**src/rtl/rr_mux_pkg.sv**
```systemverilog
// Shared types and constants for the eight-channel round-robin multiplexer.
// Consumed by rr_arbiter_8 and rr_mux_8to1.
package rr_mux_pkg;
  localparam int N_CH  = 8;
  localparam int SEL_W = 3;

  typedef logic [SEL_W-1:0] sel_t;
  typedef logic [N_CH-1:0]  chmask_t;

  // Pointer value after reset, so that the first scan starts at channel 0
  localparam sel_t PTR_RST = sel_t'(N_CH - 1);

  function automatic chmask_t onehot(input sel_t idx);
    return chmask_t'(1) << idx;
  endfunction
endpackage

```
**src/rtl/rr_arbiter_8.sv**
```systemverilog
// Combinational round-robin picker: grants the first requester after ptr,
// wrapping 7->0, with ptr itself scanned last.
module rr_arbiter_8
  import rr_mux_pkg::*;
(
  input  chmask_t req,
  input  sel_t    ptr,
  output logic    gnt_v,
  output sel_t    gnt_idx
);

  sel_t w_idx;

  // Scan from the farthest offset down so the nearest requester wins last
  always_comb begin
    gnt_v   = 1'b0;
    gnt_idx = '0;
    w_idx   = '0;
    for (int k = N_CH; k >= 1; k--) begin
      w_idx = ptr + sel_t'(k);
      if (req[w_idx]) begin
        gnt_v   = 1'b1;
        gnt_idx = w_idx;
      end
    end
  end

endmodule

```
**src/rtl/rr_mux_8to1.sv**
```systemverilog
// Eight-channel round-robin serialiser with one holding register per channel.
// Optional transfer counter on xfer_count when RR_MUX_STATS_EN is defined.
module rr_mux_8to1 #(
  parameter int DW   = 1,
  parameter int N_CH = 8
) (
  input  logic                  clk,
  input  logic                  rst_n,
  input  logic [N_CH-1:0]       in_valid,
  input  logic [N_CH*DW-1:0]    in_data,
  output logic [N_CH-1:0]       in_ready,
  output logic                  out_valid,
  input  logic                  out_ready,
  output logic [DW-1:0]         out_data,
  output rr_mux_pkg::sel_t      out_sel
`ifdef RR_MUX_STATS_EN
  ,
  output logic [15:0]           xfer_count
`endif
);

  import rr_mux_pkg::*;

  chmask_t       r_hold_v;
  logic [DW-1:0] r_hold_d [N_CH];
  sel_t          r_ptr;
  logic          r_out_valid;
  logic [DW-1:0] r_out_data;
  sel_t          r_out_sel;

  logic    w_gnt_v;
  sel_t    w_gnt_idx;
  logic    w_load;
  chmask_t w_accept;
  chmask_t w_clr;

  rr_arbiter_8 u_arb (
    .req     (r_hold_v),
    .ptr     (r_ptr),
    .gnt_v   (w_gnt_v),
    .gnt_idx (w_gnt_idx)
  );

  // A held channel is never ready, so accept and grant never hit the same channel
  assign w_accept = in_valid & ~r_hold_v;
  assign w_load   = w_gnt_v && (!r_out_valid || out_ready);
  assign w_clr    = w_load ? onehot(w_gnt_idx) : '0;

  always_ff @(posedge clk or negedge rst_n) begin
    if (!rst_n) r_hold_v <= '0;
    else        r_hold_v <= (r_hold_v | w_accept) & ~w_clr;
  end

  always_ff @(posedge clk) begin
    for (int i = 0; i < N_CH; i++) begin
      if (w_accept[i]) r_hold_d[i] <= in_data[i*DW +: DW];
    end
  end

  always_ff @(posedge clk or negedge rst_n) begin
    if (!rst_n) begin
      r_out_valid <= 1'b0;
      r_out_data  <= '0;
      r_out_sel   <= '0;
      r_ptr       <= PTR_RST;
    end else if (w_load) begin
      r_out_valid <= 1'b1;
      r_out_data  <= r_hold_d[w_gnt_idx];
      r_out_sel   <= w_gnt_idx;
      r_ptr       <= w_gnt_idx;
    end else if (r_out_valid && out_ready) begin
      r_out_valid <= 1'b0;
    end
  end

`ifdef RR_MUX_STATS_EN
  logic [15:0] r_xfer_count;

  always_ff @(posedge clk or negedge rst_n) begin
    if (!rst_n) r_xfer_count <= '0;
    else if (r_out_valid && out_ready && r_xfer_count != 16'hFFFF)
      r_xfer_count <= r_xfer_count + 16'd1;
  end

  assign xfer_count = r_xfer_count;
`endif

  assign in_ready  = ~r_hold_v;
  assign out_valid = r_out_valid;
  assign out_data  = r_out_data;
  assign out_sel   = r_out_sel;

endmodule
```
**config.mk**
```make
export PLATFORM = ihp-sg13g2
export DESIGN_NAME = rr_mux_8to1
export DESIGN_NICKNAME = d
export VERILOG_FILES = /design/src/rtl/rr_mux_pkg.sv /design/src/rtl/rr_arbiter_8.sv /design/src/rtl/rr_mux_8to1.sv
export SDC_FILE = /design/constraint.sdc
export NUM_CORES = 1
export LEC_CHECK = 0
export ABC_AREA = 1
export BUFFER_PORTS_ARGS = -buffer_cell sg13g2_buf_2
export CORE_ASPECT_RATIO = 1.5
export CORE_MARGIN = 35
export CORE_UTILIZATION = 55
export DETAILED_ROUTE_END_ITERATION = 7
export PLACE_DENSITY = 0.84
export SYNTH_ARGS = -nofsm -noshare
export SYNTH_HDL_FRONTEND = slang
export SYNTH_HIERARCHICAL = 1
export SYNTH_SLANG_ARGS = --single-unit
```
**constraint.sdc**
```tcl
create_clock -name clk -period 4.3 [get_ports clk]
set_clock_uncertainty 0.05 [all_clocks]
set_input_delay 0.86 -clock clk [delete_from_list [all_inputs] [get_ports clk]]
set_output_delay 0.86 -clock clk [all_outputs]
set_load 0.005 [all_outputs]
```
**ihp-sg13g2_excerpts/config.mk**
```make
# From ihp-sg13g2/config.mk (excerpt)
# The design's config.mk overrides what is set with ?=.
export DONT_USE_CELLS += \
sg13g2_lgcp_1 \
sg13g2_sighold \
sg13g2_slgcp_1 \
sg13g2_dfrbp_2
export IO_PLACER_V ?= Metal2
export IO_PLACER_H ?= Metal3
export MIN_ROUTING_LAYER    ?= Metal2
export MAX_ROUTING_LAYER    ?= Metal5
```
**ihp-sg13g2_excerpts/tech.lef**
```lef
# From ihp-sg13g2/lef/sg13g2_tech.lef (excerpt)
LAYER Metal1
  TYPE ROUTING ;
  DIRECTION HORIZONTAL ;
  PITCH 0.42 ;
  WIDTH 0.16 ;
END Metal1
LAYER Metal2
  TYPE ROUTING ;
  DIRECTION VERTICAL ;
  PITCH 0.48 ;
  WIDTH 0.20 ;
END Metal2
LAYER Metal3
  TYPE ROUTING ;
  DIRECTION HORIZONTAL ;
  PITCH 0.42 ;
  WIDTH 0.20 ;
END Metal3
LAYER Metal4
  TYPE ROUTING ;
  DIRECTION VERTICAL ;
  PITCH 0.48 ;
  WIDTH 0.20 ;
END Metal4
LAYER Metal5
  TYPE ROUTING ;
  DIRECTION HORIZONTAL ;
  PITCH 0.42 ;
  WIDTH 0.20 ;
END Metal5
# From ihp-sg13g2/lef/sg13g2_stdcell.lef (excerpt)
SITE CoreSite
  CLASS CORE ;
  SIZE 0.48 BY 3.78 ;
END CoreSite
```
**ihp-sg13g2_excerpts/setRC.tcl**
```tcl
# From ihp-sg13g2/setRC.tcl (excerpt)
# kohm/um and pF/um, for estimates until the routed wires are extracted.
set_layer_rc -layer Metal2 -resistance 2.53519E-03 -capacitance 1.69121E-04
set_layer_rc -layer Metal3 -resistance 1.54329E-03 -capacitance 1.82832E-04
set_layer_rc -layer Metal4 -resistance 6.31424E-04 -capacitance 1.66454E-04
set_layer_rc -layer Metal5 -resistance 6.84051E-04 -capacitance 8.57431E-05
set_wire_rc -signal -resistance 2.07259E-03 -capacitance 1.73072E-04
set_wire_rc -clock -resistance 2.48603E-03 -capacitance 1.44812E-04
```
**ihp-sg13g2_excerpts/cells.lib**
```liberty
/* Parts of the Liberty data used for synthesis and timing (excerpt, values as in the source).
   Cells: for some kinds of gate, the type with the most instances after synthesis of the first run.
   Some cells of the worst setup path after synthesis of the first run are included. Delay tables
   are given for some arcs of that path. The other tables are samples, cut to their first index
   points. Everything else is left out. */
/* ihp-sg13g2/lib/sg13g2_stdcell_typ_1p20V_25C.lib */
library (sg13g2_stdcell_typ_1p20V_25C) {
  delay_model : table_lookup;
  capacitive_load_unit (1,pf);
  leakage_power_unit : "1pW";
  time_unit : "1ns";
  voltage_unit : "1V";
  nom_temperature : 25;
  nom_voltage : 1.2;
  operating_conditions (sg13g2_stdcell_typ_1p20V_25C) {
    process : 1;
    temperature : 25;
    voltage : 1.2;
  }
  lu_table_template (TIMING_DELAY_7x7ds1) {
    variable_1 : input_net_transition;
    variable_2 : total_output_net_capacitance;
  }
  power_lut_template (passive_POWER_7x1ds1) {
    variable_1 : input_transition_time;
  }
  cell (sg13g2_a21oi_1) {
    area : 9.072;
    cell_leakage_power : 114.477;
    pin (Y) {
      direction : "output";
      function : "!((A1*A2)+B1)";
      timing () {
        related_pin : "A1";
        timing_sense : negative_unate;
        timing_type : combinational;
        cell_fall (TIMING_DELAY_7x7ds1) {
          index_1 ("0.0186, 0.0966, 0.174, 0.3294, 0.6408, 1.263, 2.5074");
          index_2 ("0.001, 0.0234, 0.039, 0.0648, 0.108, 0.18, 0.3");
          values ( \
            "0.0394872, 0.134277, 0.198303, 0.303911, 0.480465, 0.77393, 1.26324", \
            "0.0686326, 0.176287, 0.240891, 0.346468, 0.522885, 0.816986, 1.30587", \
            "0.0868663, 0.213236, 0.281434, 0.38842, 0.564757, 0.85844, 1.34795", \
            "0.112125, 0.271752, 0.351187, 0.467424, 0.647851, 0.941855, 1.43065", \
            "0.147382, 0.359059, 0.459309, 0.598676, 0.801644, 1.10879, 1.59943", \
            "0.194549, 0.483526, 0.615471, 0.796653, 1.04631, 1.40214, 1.92879", \
            "0.256659, 0.649864, 0.832757, 1.07519, 1.40579, 1.85542, 2.48437" \
          );
        }
      }
    }
    pin (A1) {
      direction : "input";
      capacitance : 0.00301392;
    }
    pin (A2) {
      direction : "input";
      capacitance : 0.00304949;
    }
    pin (B1) {
      direction : "input";
      capacitance : 0.00287829;
    }
  }
  cell (sg13g2_dfrbpq_1) {
    area : 48.9888;
    cell_leakage_power : 510.516;
    pin (Q) {
      direction : "output";
      function : "IQ";
    }
    pin (CLK) {
      direction : "input";
      capacitance : 0.00276968;
      internal_power () {
        rise_power (passive_POWER_7x1ds1) {
          index_1 ("0.0186, 0.0966, 0.174");
          values ( \
            "0.0110468, 0.0106605, 0.0106869" \
          );
        }
      }
    }
    pin (D) {
      direction : "input";
      capacitance : 0.00141962;
    }
    pin (RESET_B) {
      direction : "input";
      capacitance : 0.00508666;
    }
    ff (IQ,IQN) {
      clear : "RESET_B'";
      clocked_on : "CLK";
      next_state : "D";
    }
  }
  cell (sg13g2_inv_1) {
    area : 5.4432;
    cell_leakage_power : 63.0032;
    pin (Y) {
      direction : "output";
      function : "!(A)";
      timing () {
        related_pin : "A";
        timing_sense : negative_unate;
        timing_type : combinational;
        cell_rise (TIMING_DELAY_7x7ds1) {
          index_1 ("0.0186, 0.0966, 0.174, 0.3294, 0.6408, 1.263, 2.5074");
          index_2 ("0.001, 0.0234, 0.039, 0.0648, 0.108, 0.18, 0.3");
          values ( \
            "0.0205647, 0.0848969, 0.128137, 0.199515, 0.318905, 0.518173, 0.849492", \
            "0.0398334, 0.127379, 0.172342, 0.243951, 0.363448, 0.563548, 0.894211", \
            "0.0494593, 0.16103, 0.211237, 0.285953, 0.405855, 0.604919, 0.93662", \
            "0.06145, 0.213087, 0.276414, 0.363301, 0.491278, 0.693125, 1.02497", \
            "0.0755205, 0.288689, 0.374069, 0.487653, 0.64212, 0.86334, 1.20383", \
            "0.0904964, 0.386189, 0.508826, 0.663145, 0.869187, 1.1435, 1.52963", \
            "0.103076, 0.507299, 0.680755, 0.904929, 1.19043, 1.56201, 2.05537" \
          );
        }
      }
    }
    pin (A) {
      direction : "input";
      capacitance : 0.00286745;
    }
  }
  cell (sg13g2_nand2_1) {
    area : 7.2576;
    cell_leakage_power : 81.2456;
    pin (Y) {
      direction : "output";
      function : "!(A*B)";
    }
    pin (A) {
      direction : "input";
      capacitance : 0.00288593;
    }
    pin (B) {
      direction : "input";
      capacitance : 0.00297812;
    }
  }
  cell (sg13g2_nor2_1) {
    area : 7.2576;
    cell_leakage_power : 82.9235;
    pin (Y) {
      direction : "output";
      function : "!(A+B)";
    }
    pin (A) {
      direction : "input";
      capacitance : 0.00304068;
    }
    pin (B) {
      direction : "input";
      capacitance : 0.00291906;
    }
  }
  cell (sg13g2_o21ai_1) {
    area : 9.072;
    pin (Y) {
      direction : "output";
      function : "!((A1+A2)*B1)";
      timing () {
        related_pin : "A1";
        timing_sense : negative_unate;
        timing_type : combinational;
        cell_rise (TIMING_DELAY_7x7ds1) {
          index_1 ("0.0186, 0.0966, 0.174, 0.3294, 0.6408, 1.263, 2.5074");
          index_2 ("0.001, 0.0234, 0.039, 0.0648, 0.108, 0.18, 0.3");
          values ( \
            "0.0668415, 0.223627, 0.330984, 0.508018, 0.804765, 1.29807, 2.12143", \
            "0.0953483, 0.256032, 0.363672, 0.540956, 0.837477, 1.33134, 2.15476", \
            "0.113884, 0.283765, 0.391799, 0.569293, 0.86581, 1.36012, 2.18272", \
            "0.14018, 0.334521, 0.447091, 0.626565, 0.923634, 1.41808, 2.24234", \
            "0.177062, 0.419033, 0.545726, 0.737104, 1.04045, 1.5361, 2.35958", \
            "0.230108, 0.545586, 0.69841, 0.92049, 1.25197, 1.76604, 2.59242", \
            "0.311662, 0.729801, 0.929623, 1.20332, 1.59581, 2.17108, 3.04503" \
          );
        }
      }
    }
    pin (A1) {
      direction : "input";
      capacitance : 0.00337155;
    }
    pin (A2) {
      direction : "input";
      capacitance : 0.0033406;
    }
    pin (B1) {
      direction : "input";
      capacitance : 0.00320963;
    }
  }
}
```
Yosys cells after proc, flatten, opt, wreduce, memory -nomap -nowiden
Memory sizes are Yosys's and may differ from the RTL's. A register that Yosys moved wholly into a read port is not among the register bits.
Index checks and enable logic that the tools add are counted.
{"block": "classes", "shift": 1, "n_reduce_logical": 6, "muxes": 51, "bitwise": 5, "addsub": 7, "n_lt_le_gt_ge": 8}
{"op": "two-way mux 1 bit", "n": 34}
{"op": "< comparator 3 x 4 -> 1 bit, second input constant", "n": 8}
{"op": "binary-select mux 1 bit (select 3 bit)", "n": 8}
{"op": "two-way mux 3 bit", "n": 8}
{"op": "bitwise AND 8 bit", "n": 2}
{"op": "inverter 8 bit", "n": 2}
{"op": "adder 3 bit, second input constant", "n": 4}
{"op": "two-way mux 8 bit", "n": 1}
{"op": "bitwise OR 8 bit", "n": 1}
{"op": "<< shifter 1 x 3 -> 8 bit, first input constant", "n": 1}
{"op": "adder 3 x 2 -> 3 bit, second input constant", "n": 2}
{"op": "adder 3 x 1 -> 3 bit, second input constant", "n": 1}
{"op": "logical AND 1 bit", "n": 2}
{"op": "logical NOT 1 bit", "n": 2}
{"op": "nonzero test 2 bit", "n": 1}
{"op": "logical OR 1 bit", "n": 1}
{"block": "word_totals", "n_memories": 1, "output_inout_bits": 13, "ram_bits": 8, "regBits": 15}
{"name": "r_hold_d", "words": 8, "width": 1, "rd": 1, "rd_ports_with_merged_regs": 1, "write_ports": 8, "line": "rr_mux_8to1.sv:25", "source": "logic [DW-1:0] r_hold_d [N_CH];"}

Longest topological paths before layout
Gate-level depths: netlist of the first run.
{"block": "logic_depth", "ltp_word": 14, "depth_mapped": 25, "mapped_depth_nobuf": 24}

Cells and area by module
Netlist of the first run, hierarchy kept.
{"module": "rr_mux_8to1", "n_inst": 1, "seq_area_each_um2": 1175.7, "cells_each": 117, "area_per_inst_um2": 1972.0}
{"module": "rr_arbiter_8", "n_inst": 1, "seq_area_each_um2": 0.0, "cells_each": 149, "area_per_inst_um2": 1270.1}

Least setup slack after synthesis of the first run
Ideal clock, no wire load.
{"block": "synth_path", "path_kind": "register -> register", "from": "reg r_ptr[1]", "to": "reg r_out_data, in the netlist out_data (read register of r_hold_d)", "arrival_ps": 1695, "path_stages_with_launch": 19, "setup_slack_ps": 2438, "synth_period_minus_slack_ps": 1862, "cell_sequence": "dfrbpq_1 > inv_1 > buf_16 > xor2_1 > nand2_1 > o21ai_1 > nor2_2 > nor2_2 > inv_2 > o21ai_1 > a21oi_1 > o21ai_1 > inv_4 > nor2_2 > nand2_1 > nor2b_1 > nand2_1 > nand3_1 > nand2_1"}
{"item": "start, declared", "line": "rr_mux_8to1.sv:26", "source": "sel_t r_ptr;"}
{"item": "start signal, assigned", "line": "rr_mux_8to1.sv:70", "source": "r_ptr <= w_gnt_idx;"}
{"item": "adder 3 bit / binary-select mux 1 bit (select 3 bit) (equally long branches)", "line": "rr_arbiter_8.sv:20, rr_arbiter_8.sv:21"}
{"item": "binary-select mux 1 bit (select 3 bit) / two-way mux 1 bit (equally long branches)", "line": "rr_arbiter_8.sv:21", "source": "if (req[w_idx]) begin"}
{"item": "two-way mux 1 bit (not written as such) / two-way mux 3 bit (equally long branches)", "line": "rr_arbiter_8.sv:21"}
{"item": "two-way mux 3 bit (6 in a row)", "line": "rr_arbiter_8.sv:21"}
{"item": "two-way mux 3 bit (*)", "line": "rr_arbiter_8.sv:21"}
{"item": "net w_gnt_idx[0]", "line": "rr_mux_8to1.sv:32", "source": "sel_t w_gnt_idx;"}
{"item": "end, declared", "line": "rr_mux_8to1.sv:28", "source": "logic [DW-1:0] r_out_data;"}
The timed path passes the listed nets; every way through them passes the cells marked *. The select of a mux whose other input is x is not followed.
A chain may end at the register's enable or synchronous reset.

Worst setup path in the final report of the first run
{"block": "layout_path", "from": "reg r_ptr[0]", "to": "reg r_out_data, in the netlist out_data (read register of r_hold_d)"}
Same word-level chain as after synthesis.

Use of the excerpt's cells after synthesis of the first run
{"cell": "nand2_1", "n": 74, "total_area_um2": 537.1}
{"cell": "inv_1", "n": 43, "total_area_um2": 234.1}
{"cell": "dfrbpq_1", "n": 24, "total_area_um2": 1175.7}
{"cell": "nor2_1", "n": 24, "total_area_um2": 174.2}
{"cell": "a21oi_1", "n": 18, "total_area_um2": 163.3}
{"cell": "o21ai_1", "n": 7, "total_area_um2": 63.5}
{"cell": "other types (25)", "n": 76, "total_area_um2": 894.2}
{"cell": "total", "n": 266, "total_area_um2": 3242.0}

Worst setup path after synthesis of the first run, arc by arc
Ideal clock, no wire load.
{"block": "synth_path_start", "path_kind": "register -> register", "launch_clk_at_ns": 0.0000}
{"cell": "dfrbpq_1", "pins": "CLK to Q", "edges": "rise to fall", "input_transition_ns": 0.0000, "fanout": 1, "load_pF": 0.0028, "arc_delay_ns": 0.1498}
{"cell": "inv_1", "pins": "A to Y", "edges": "fall to rise", "input_transition_ns": 0.0197, "fanout": 3, "load_pF": 0.0260, "arc_delay_ns": 0.0926}
{"cell": "buf_16", "pins": "A to X", "edges": "rise to rise", "input_transition_ns": 0.1113, "fanout": 10, "load_pF": 0.0376, "arc_delay_ns": 0.1057}
{"cell": "xor2_1", "pins": "B to X", "edges": "rise to rise", "input_transition_ns": 0.0276, "fanout": 9, "load_pF": 0.0278, "arc_delay_ns": 0.2324}
{"cell": "nand2_1", "pins": "B to Y", "edges": "rise to fall", "input_transition_ns": 0.2547, "fanout": 1, "load_pF": 0.0031, "arc_delay_ns": 0.0967}
{"cell": "o21ai_1", "pins": "B1 to Y", "edges": "fall to rise", "input_transition_ns": 0.0591, "fanout": 2, "load_pF": 0.0087, "arc_delay_ns": 0.0689}
{"cell": "nor2_2", "pins": "B to Y", "edges": "rise to fall", "input_transition_ns": 0.1329, "fanout": 2, "load_pF": 0.0076, "arc_delay_ns": 0.0599}
{"cell": "nor2_2", "pins": "B to Y", "edges": "fall to rise", "input_transition_ns": 0.0433, "fanout": 2, "load_pF": 0.0091, "arc_delay_ns": 0.0637}
{"cell": "inv_2", "pins": "A to Y", "edges": "rise to fall", "input_transition_ns": 0.0591, "fanout": 4, "load_pF": 0.0144, "arc_delay_ns": 0.0463}
{"cell": "o21ai_1", "pins": "A1 to Y", "edges": "fall to rise", "input_transition_ns": 0.0346, "fanout": 1, "load_pF": 0.0030, "arc_delay_ns": 0.0867}
{"cell": "a21oi_1", "pins": "A1 to Y", "edges": "rise to fall", "input_transition_ns": 0.0703, "fanout": 1, "load_pF": 0.0033, "arc_delay_ns": 0.0693}
{"cell": "o21ai_1", "pins": "A1 to Y", "edges": "fall to rise", "input_transition_ns": 0.0487, "fanout": 5, "load_pF": 0.0234, "arc_delay_ns": 0.2363}
{"cell": "inv_4", "pins": "A to Y", "edges": "rise to fall", "input_transition_ns": 0.2623, "fanout": 4, "load_pF": 0.0170, "arc_delay_ns": 0.0689}
{"cell": "nor2_2", "pins": "B to Y", "edges": "fall to rise", "input_transition_ns": 0.0534, "fanout": 3, "load_pF": 0.0093, "arc_delay_ns": 0.0676}
{"cell": "nand2_1", "pins": "A to Y", "edges": "rise to fall", "input_transition_ns": 0.0626, "fanout": 1, "load_pF": 0.0022, "arc_delay_ns": 0.0488}
{"cell": "nor2b_1", "pins": "B_N to Y", "edges": "fall to fall", "input_transition_ns": 0.0340, "fanout": 1, "load_pF": 0.0028, "arc_delay_ns": 0.0700}
{"cell": "nand2_1", "pins": "A to Y", "edges": "fall to rise", "input_transition_ns": 0.0238, "fanout": 1, "load_pF": 0.0031, "arc_delay_ns": 0.0303}
{"cell": "nand3_1", "pins": "B to Y", "edges": "rise to fall", "input_transition_ns": 0.0309, "fanout": 1, "load_pF": 0.0028, "arc_delay_ns": 0.0687}
{"cell": "nand2_1", "pins": "A to Y", "edges": "fall to rise", "input_transition_ns": 0.0517, "fanout": 1, "load_pF": 0.0014, "arc_delay_ns": 0.0330}
{"block": "synth_path_end", "arrival_ns": 1.6954, "required_ns": 4.1333, "setup_slack_ns": 2.4379}

==> flow_summary.toml, run 1 <==
[run_status]
status = "complete, no violations"

[logic_synthesis]
syn_area_sq_um = 3242
synth.distinct_cells = 31
yosysSeqAreaShare_pct = 36.27
ys_ff_latch = 24
synth_warnings = 4
synthCells = 266
syn_avg_cell_area_sq_um = 12.19

[clocking]
cts_buffers = 5
clk_latency_ps = 190
clkSlewWorstSetupHoldPaths_ps = 40
hold_buffers = 0
cts_setup_buffers = 0
htreeDepth = 2
clock-root-buffer = "buf_4"
cts_tree = "done"
cts_resized = 0
clockBufferDepth = 2
clock-sinks = 24

[timing]
fin_crit_sh_pct = 57.20
maxSlewViolCount = 0
timing.slew.headroom_pct = 87.04
setup_viol = 0
drv_fanout = 0
worst_pin_slew_ps = 325.0
finalCriticalPeriod_ps = 2460
grt_setup_unrepaired = "false"
finalSetupTns_ps = 0
finalHoldViolations = 0
max_freq_ghz = 0.4066

[die]
tap_cells = 0
die-height_um = 164.0
num_rows = 24
ioPinCount = 32
core_sq_um = 5661
start_util_pct = 57.28
dieArea_sq_um = 21770
fp.dieW_um = 132.7

[place]
port_buffers = 31
routabilityCongestion = 0.5181
dpl_cell_area_sq_um = 3531
hpwl_um = 6002

[setup_path]
critPathCaptureType = "flop"
cp.arrival_ps = 2490
cp-start-kind = "flop"
critPathMaxFanout = 8
required_ps = 4330
worstSetupPathType = "flop to flop"

[layout]
mostFrequentLayoutCell = "nand2_1"
n_fill_cell = 338
final_cell_mix = "nand2_1, inv_1, buf_2"
antenna_cells = 0
fin_area_sq_um = 3603
area_growth_pct = 11.14
drive_gt1_share_pct = 18.85
final_nets = 334

[drt]
antenna_left = 0
drt-initial-drc-count = 174
wl_per_cell_um = 22.03
drc = 0
via_per_inst = 5.815
wirelength_um = 6894
first_pass_iters = 4
num_vias = 1820

[global_routing]
grt_max_degree = 9
grt_use_total_pct = 4.331
antenna_found_initial = 0
grt_pass1_vias = 1638
grt_overflow = 0
grt_pass1_wl_um = 10600

[min_path]
min_path_type = "flop to flop"

[run]
drv_cap = 0
[cells by family (layout without fill, tap and decap cells)]
logic type / Yosys count / in the layout / synth area share (%)
flops: 24 / 24 / 36.27
other cells: 1 / 8 / 0.2239
buf+inv: 52 / 92 / 11.70
compound gates: 38 / 38 / 11.74
xor+xnor: 3 / 3 / 1.343
simple gates: 144 / 144 / 36.49
mux: 4 / 4 / 2.239
[metal layers]
layer | vias to the layer above | wire length, um | track usage, %
Metal2 | 794 | 4120 | 13.33
Metal5 | - | 0 | 0
Metal3 | 89 | 2294 | 4.997
Metal4 | 0 | 479 | 0
Metal1 | 937 | - | -
[worst max-delay path, cell delays in order (launching register included)]
cell and delay (ps):
dfrbpq_1 170, inv_1 90, buf_1 210, xor2_1 230, buf_1 180, nand2_1 80
nand2_1 50, nor2_1 50, nor2_2 90, a21oi_1 90, o21ai_1 90, a21oi_1 80
o21ai_1 290, nand2_1 220, nor2_1 150, nor2_1 70, nand3_1 50, nand3_1 70
nand2_1 40
[stage by stage]
stage	cells	hold WS [ps]	setup WS (ps)	util [%]
final	313	248.0	1840	63.65
after global routing	313	264.4	1611	63.65
after CTS	313	247.7	1877	63.65
after detailed placement	308	241.6	1933	62.37
after global placement	308	228.3	1995	62.37
after floorplan	273	216.4	2438	-
[final timing paths]
check                                  from  cells past startpoint  slack [ps]     endpoint
worst max-delay path               r_ptr[0]                     18        1840     out_data
worst min-delay path            r_hold_d[3]                      2         250  r_hold_d[3]
worst min register to register  r_hold_d[3]                      2         250  r_hold_d[3]
worst max register to register     r_ptr[0]                     18        1840     out_data
max in group asynchronous             rst_n                      2        3100  r_hold_v[0]
min in group asynchronous             rst_n                      1         800  r_hold_v[5]
[synthesized netlist by cell type (all sizes together)]
| cell type | n | share of area (%) |
|---|---|---|
| nand2 | 81 | 19 |
| inv | 47 | 8.3 |
| buf | 5 | 3.4 |
| a21oi | 20 | 5.9 |
| a21o | 3 | 1.2 |
| mux2 | 4 | 2.2 |
| xnor2 | 2 | 0.90 |
| or2 | 1 | 0.28 |
| nand3b | 1 | 0.39 |
| and2 | 1 | 0.28 |
| nand3 | 18 | 5.0 |
| nor3 | 1 | 0.28 |
| nor2 | 32 | 8.1 |
| nor4 | 2 | 0.67 |
| dfrbpq | 24 | 36 |
| tiehi | 1 | 0.22 |
| nor2b | 3 | 0.95 |
| and3 | 3 | 1.2 |
| a22oi | 8 | 2.7 |
| xor2 | 1 | 0.45 |
| nand2b | 1 | 0.45 |
| o21ai | 7 | 2.0 |
[sequential cells by signal (all words and copies together), names as in the netlist]
signal     count
r_hold_d       8
out_valid      1
r_ptr          3
out_data       1
out_sel        3
r_hold_v       8
[cell type report]
type,count,area (sq um),share of cell area (%)
Multi-Input combinational cell,189,1680,46.63
Sequential cell,24,1176,32.63
Tie cell,8,58.06,1.611
Clock buffer,5,72.58,2.014
Timing Repair Buffer,40,346.6,9.617
Inverter,47,270.3,7.503
Power of run 1 is left out: the tool's default activity adds up to more than one toggle a clock period on the data nets, which glitch-free logic cannot reach.
==> run 2: changes to the inputs <==
Settings changed: CORE_UTILIZATION 55 to 52.
Clock period 4.3 ns to 2.02 ns, I/O delays scaled along.
==> run 2 against run 1 <==
Worst setup slack got worse by 1800 ps. Global-route usage hardly changed. Worst hold slack lost 3.7 ps. Count of clock-buffer cells in the layout did not move. Utilization increased by 4.8 points. Wire length increased by 14%. Non-clock buffer count is 24 higher. Critical endpoint unchanged.
==> flow_summary.toml, run 2 (synthesis gave the netlist of run 1 again) <==
[layout]
area_growth_pct = 23.17
final_cell_mix = "nand2_1, inv_1, buf_2"
final_nets = 358
antenna_cells = 0
n_fill_cell = 314
layoutNonFillerInstCount = 337
mostFrequentLayoutCell = "nand2_1"
drive_gt1_share_pct = 30.27
top_regs = "r_hold_d (8), r_hold_v (8)"

[clocking]
clock-root-buffer = "buf_4"
htreeDepth = 2
clock-sinks = 24
clockBufferDepth = 2
clkSlewWorstSetupHoldPaths_ps = 40
clk_latency_ps = 190
cts_tree = "done"
cts_buffers = 5
hold_buffers = 0

[global_routing]
grt_overflow = 0
grt_pass1_wl_um = 10940
grt_max_degree = 9
antenna_found_initial = 0
grt_pass1_vias = 1703
grt_use_total_pct = 4.368

[run_status]
status = "complete, no violations"

[die]
dieArea_sq_um = 22420
start_util_pct = 55.57
core_sq_um = 5835
fp.dieW_um = 134.5
tap_cells = 0
num_rows = 24
ioPinCount = 32
die-height_um = 166.7

[timing]
worst_pin_slew_ps = 243.4
setup_viol = 0
drv_fanout = 0
fin_crit_sh_pct = 99.10
timing.slew.headroom_pct = 90.29
hold_slack_ps = 244.3
finalHoldViolations = 0
finalCriticalPeriod_ps = 2002
finalSetupTns_ps = 0
grt_setup_unrepaired = "true"
max_freq_ghz = 0.4995
maxSlewViolCount = 0

[setup_path]
cp-start-kind = "flop"
crit_chain = "inv_4 -> buf_8 -> buf_8 -> nand2_1 -> nand2_2 -> o21ai_1 -> nor2_2 -> nor2_2 -> inv_2 -> a21oi_2 -> nand2_2 -> nand2_2 -> nand2_2 -> nand2_2 -> nand2_2 -> a21oi_2 -> buf_1 -> nor3_1 -> nor2_1 -> nand3_1 -> nand3_1 -> nand2_1"
required_ps = 2050
path_common_cell = "nand2_2"
cp.arrival_ps = 2030
crit_buf_inv = 5
cp-startpoint = "r_ptr[0]"
path_depth = 22
critPathMaxFanout = 6
slowest_stage = "dfrbpq_2"
critPathCaptureType = "flop"
reg2reg_from = "r_ptr[0]"
critPathTopFamily = "simple AND/OR/NAND/NOR gates"
slowest_delay_ps = 200
reg2reg_depth = 22
worstSetupPathType = "flop to flop"

[place]
routabilityCongestion = 0.5192
hpwl_um = 5937
dp_cells = 316
port_buffers = 31

[drt]
wirelength_um = 7893
wl_per_cell_um = 23.42
antenna_left = 0
via_per_inst = 5.961
num_vias = 2009
first_pass_iters = 4
drc = 0
drt-initial-drc-count = 225

[min_path]
hold_start = "r_hold_d[4]"
min_path_type = "flop to flop"
holdPathStages = 2

[run]
drv_cap = 0
run 2: final cells by class:
class                      count  area, sq um  share of cell area [%]
timing repair buffer          64        616.9                   15.45
tie                            8        58.06                   1.454
multi-input combinational    189         1782                   44.62
clock buffer                   5        72.58                   1.817
sequential                    24         1178                   29.49
inverter                      47        286.7                   7.179
run 2: routing by layer:
| metal | global-route usage (%) | routed length (um) | share of wire [%] |
|---|---|---|---|
| Metal5 | 0 | 6 | 0.076 |
| Metal4 | 0.4339 | 804 | 10 |
| Metal3 | 5.155 | 2549 | 32 |
| Metal2 | 12.66 | 4531 | 57 |
run 2: path summary, 6_finish.rpt:
path                                     to  slack, ps
min in group asynchronous          out_data        340
worst min-delay path            r_hold_d[4]        240
worst max-delay path               out_data         20
worst max register to register     out_data         20
worst min register to register  r_hold_d[4]        240
max in group asynchronous       r_hold_v[3]       1280
run 2: metrics by stage:
stage                     utilization (%)  worst slack, ps  cell area [sq um]
final                               68.44            18.17               3993
after global routing                68.44           -156.2               3993
after CTS                           64.33            11.44               3754
after detailed placement            61.85        -0.007327               3609
after global placement              61.85            40.95               3609
after floorplan                         -            157.9               3293
run 2: repair_timing:
action	CTS	global route
resized for setup	3	41
setup buffers	6	10
setup endpoints to repair	1	10
pin swaps	5	21
run 2: worst reg2reg max path: stages, from the launching register on:
cell and delay [ps]:
dfrbpq_2 200, inv_4 50, buf_8 80, buf_8 80
nand2_1 50, nand2_2 60, o21ai_1 180, nor2_2 90
nor2_2 80, inv_2 60, a21oi_2 70, nand2_2 60
nand2_2 30, nand2_2 40, nand2_2 30, nand2_2 50
a21oi_2 160, buf_1 120, nor3_1 50, nor2_1 80
nand3_1 100, nand3_1 70, nand2_1 50
Power of run 2 is left out for the same reason.
==> run 3: changes to the inputs <==
Settings changed: RECOVER_POWER set to 25.
==> run 3 against run 2 <==
Final cell count stayed put. Die area is the same. Sequential share of layout area about the same. Global-route usage unchanged. Fmax up 0.16%. Wire length fell by 0.42%. First-iteration DRC count unchanged. Worst setup slack improved by 3.2 ps.
==> flow_summary.toml, run 3 (synthesis gave the netlist of run 1 again) <==
[timing]
max_freq_ghz = 0.5004
hold_slack_ps = 243.9
finalHoldViolations = 0
finalCriticalPeriod_ps = 1999
grt_setup_unrepaired = "true"
setup_viol = 0
maxSlewViolCount = 0
timing.slew.headroom_pct = 90.48
drv_fanout = 0
fin_crit_sh_pct = 98.94
worst_pin_slew_ps = 238.7

[drt]
via_per_inst = 5.932
antenna_left = 0
drc = 0
first_pass_iters = 4
num_vias = 1999
drt-initial-drc-count = 225
wl_per_cell_um = 23.32
wl_metal4_um = 927
metal2_length_um = 4405
wirelength_um = 7860
wl_metal3_um = 2527

[layout]
area_growth_pct = 23.11
final_nets = 358
final_cell_mix = "nand2_1, inv_1, buf_2"
drive_gt1_share_pct = 29.97
n_fill_cell = 315
antenna_cells = 0
mostFrequentLayoutCell = "nand2_1"
top_regs = "r_hold_d (8), r_hold_v (8)"
fin_area_sq_um = 3992

[global_routing]
grt_max_degree = 9
grt_overflow = 0
grt_pass1_vias = 1703
grt_use_total_pct = 4.368
grt_pass1_wl_um = 10940
antenna_found_initial = 0

[setup_path]
reg2reg_depth = 22
reg2reg_from = "r_ptr[0]"
cp-start-kind = "flop"
required_ps = 2050
critPathMaxFanout = 6
cp.arrival_ps = 2030
critPathCaptureType = "flop"
worstSetupPathType = "flop to flop"
regToRegSetupSlack_ps = 20
r2r_end = "out_data"
cp-startpoint = "r_ptr[0]"

[clocking]
clock-sinks = 24
hold_buffers = 0
cts_tree = "done"
clockBufferDepth = 2
cts_buffers = 5
clk_latency_ps = 190
clock-root-buffer = "buf_4"
clkSlewWorstSetupHoldPaths_ps = 40
htreeDepth = 2

[place]
port_buffers = 31
hpwl_um = 5937
dpl_cell_area_sq_um = 3609
routabilityCongestion = 0.5192

[min_path]
holdPathStages = 2
min_path_type = "flop to flop"
hold_start = "r_hold_d[4]"
hold_end = "r_hold_d[4]"

[run]
drv_cap = 0

[die]
fp.dieW_um = 134.5
tap_cells = 0
die-height_um = 166.7
ioPinCount = 32
dieArea_sq_um = 22420
num_rows = 24
core_sq_um = 5835
start_util_pct = 55.57

[run_status]
status = "complete, no violations"
-- run 3: layout make-up --
cell class | instances | area, sq um | share of cell area [%]
inverters | 47 | 286.7 | 7.182
repair buffers | 64 | 615.1 | 15.41
tie cells | 8 | 58.06 | 1.455
multi-input cells | 189 | 1782 | 44.64
flip-flops and latches | 24 | 1178 | 29.50
clock buffers | 5 | 72.58 | 1.818
-- run 3: critical path, cell delays in order (launching register included) --
cell      delay (ps)
dfrbpq_2         200
inv_4             50
buf_8             80
buf_8             70
nand2_1           50
nand2_2           60
o21ai_1          180
nor2_2            90
nor2_2            80
inv_2             60
a21oi_2           70
nand2_2           60
nand2_2           30
nand2_2           40
nand2_2           30
nand2_2           50
a21oi_2          160
buf_1            120
nor3_1            50
nor2_1            80
nand3_1           90
nand3_1           70
nand2_1           50
-- run 3: metal layers --
metal / share of wire (%) / global-route usage (%) / up-vias
Metal5: 0 / 0 / -
Metal1: - / - / 994
Metal2: 56 / 12.66 / 875
Metal3: 32 / 5.155 / 130
Metal4: 12 / 0.4339 / 0
-- run 3: repair_timing --
item / 4_1_cts / 5_1_grt
setup endpoints to repair: 1 / 10
pin swaps: 5 / 21
resized for setup: 3 / 41
setup buffers: 6 / 10
hold endpoints to repair: 0 / 0
gates cloned: 0 / 0
-- run 3: worst max path at each step --
stage	depth (start not counted)	to	slack [ps]
final	22	out_data	20
after global routing	21	out_data	-160
after CTS	18	out_data	10
after detailed placement	20	out_data	-0.007
after global placement	20	out_data	40
after floorplan	18	out_data	160
-- run 3: metrics by stage --
step	TNS (ps)	setup WS (ps)	cells	util, %
after floorplan	0	157.9	273	-
after global placement	0	40.95	316	61.85
after detailed placement	-0.007327	-0.007327	316	61.85
after CTS	0	11.44	327	64.33
after global routing	-156.2	-156.2	337	68.41
final	0	21.40	337	68.41
Power of run 3 is left out for the same reason.
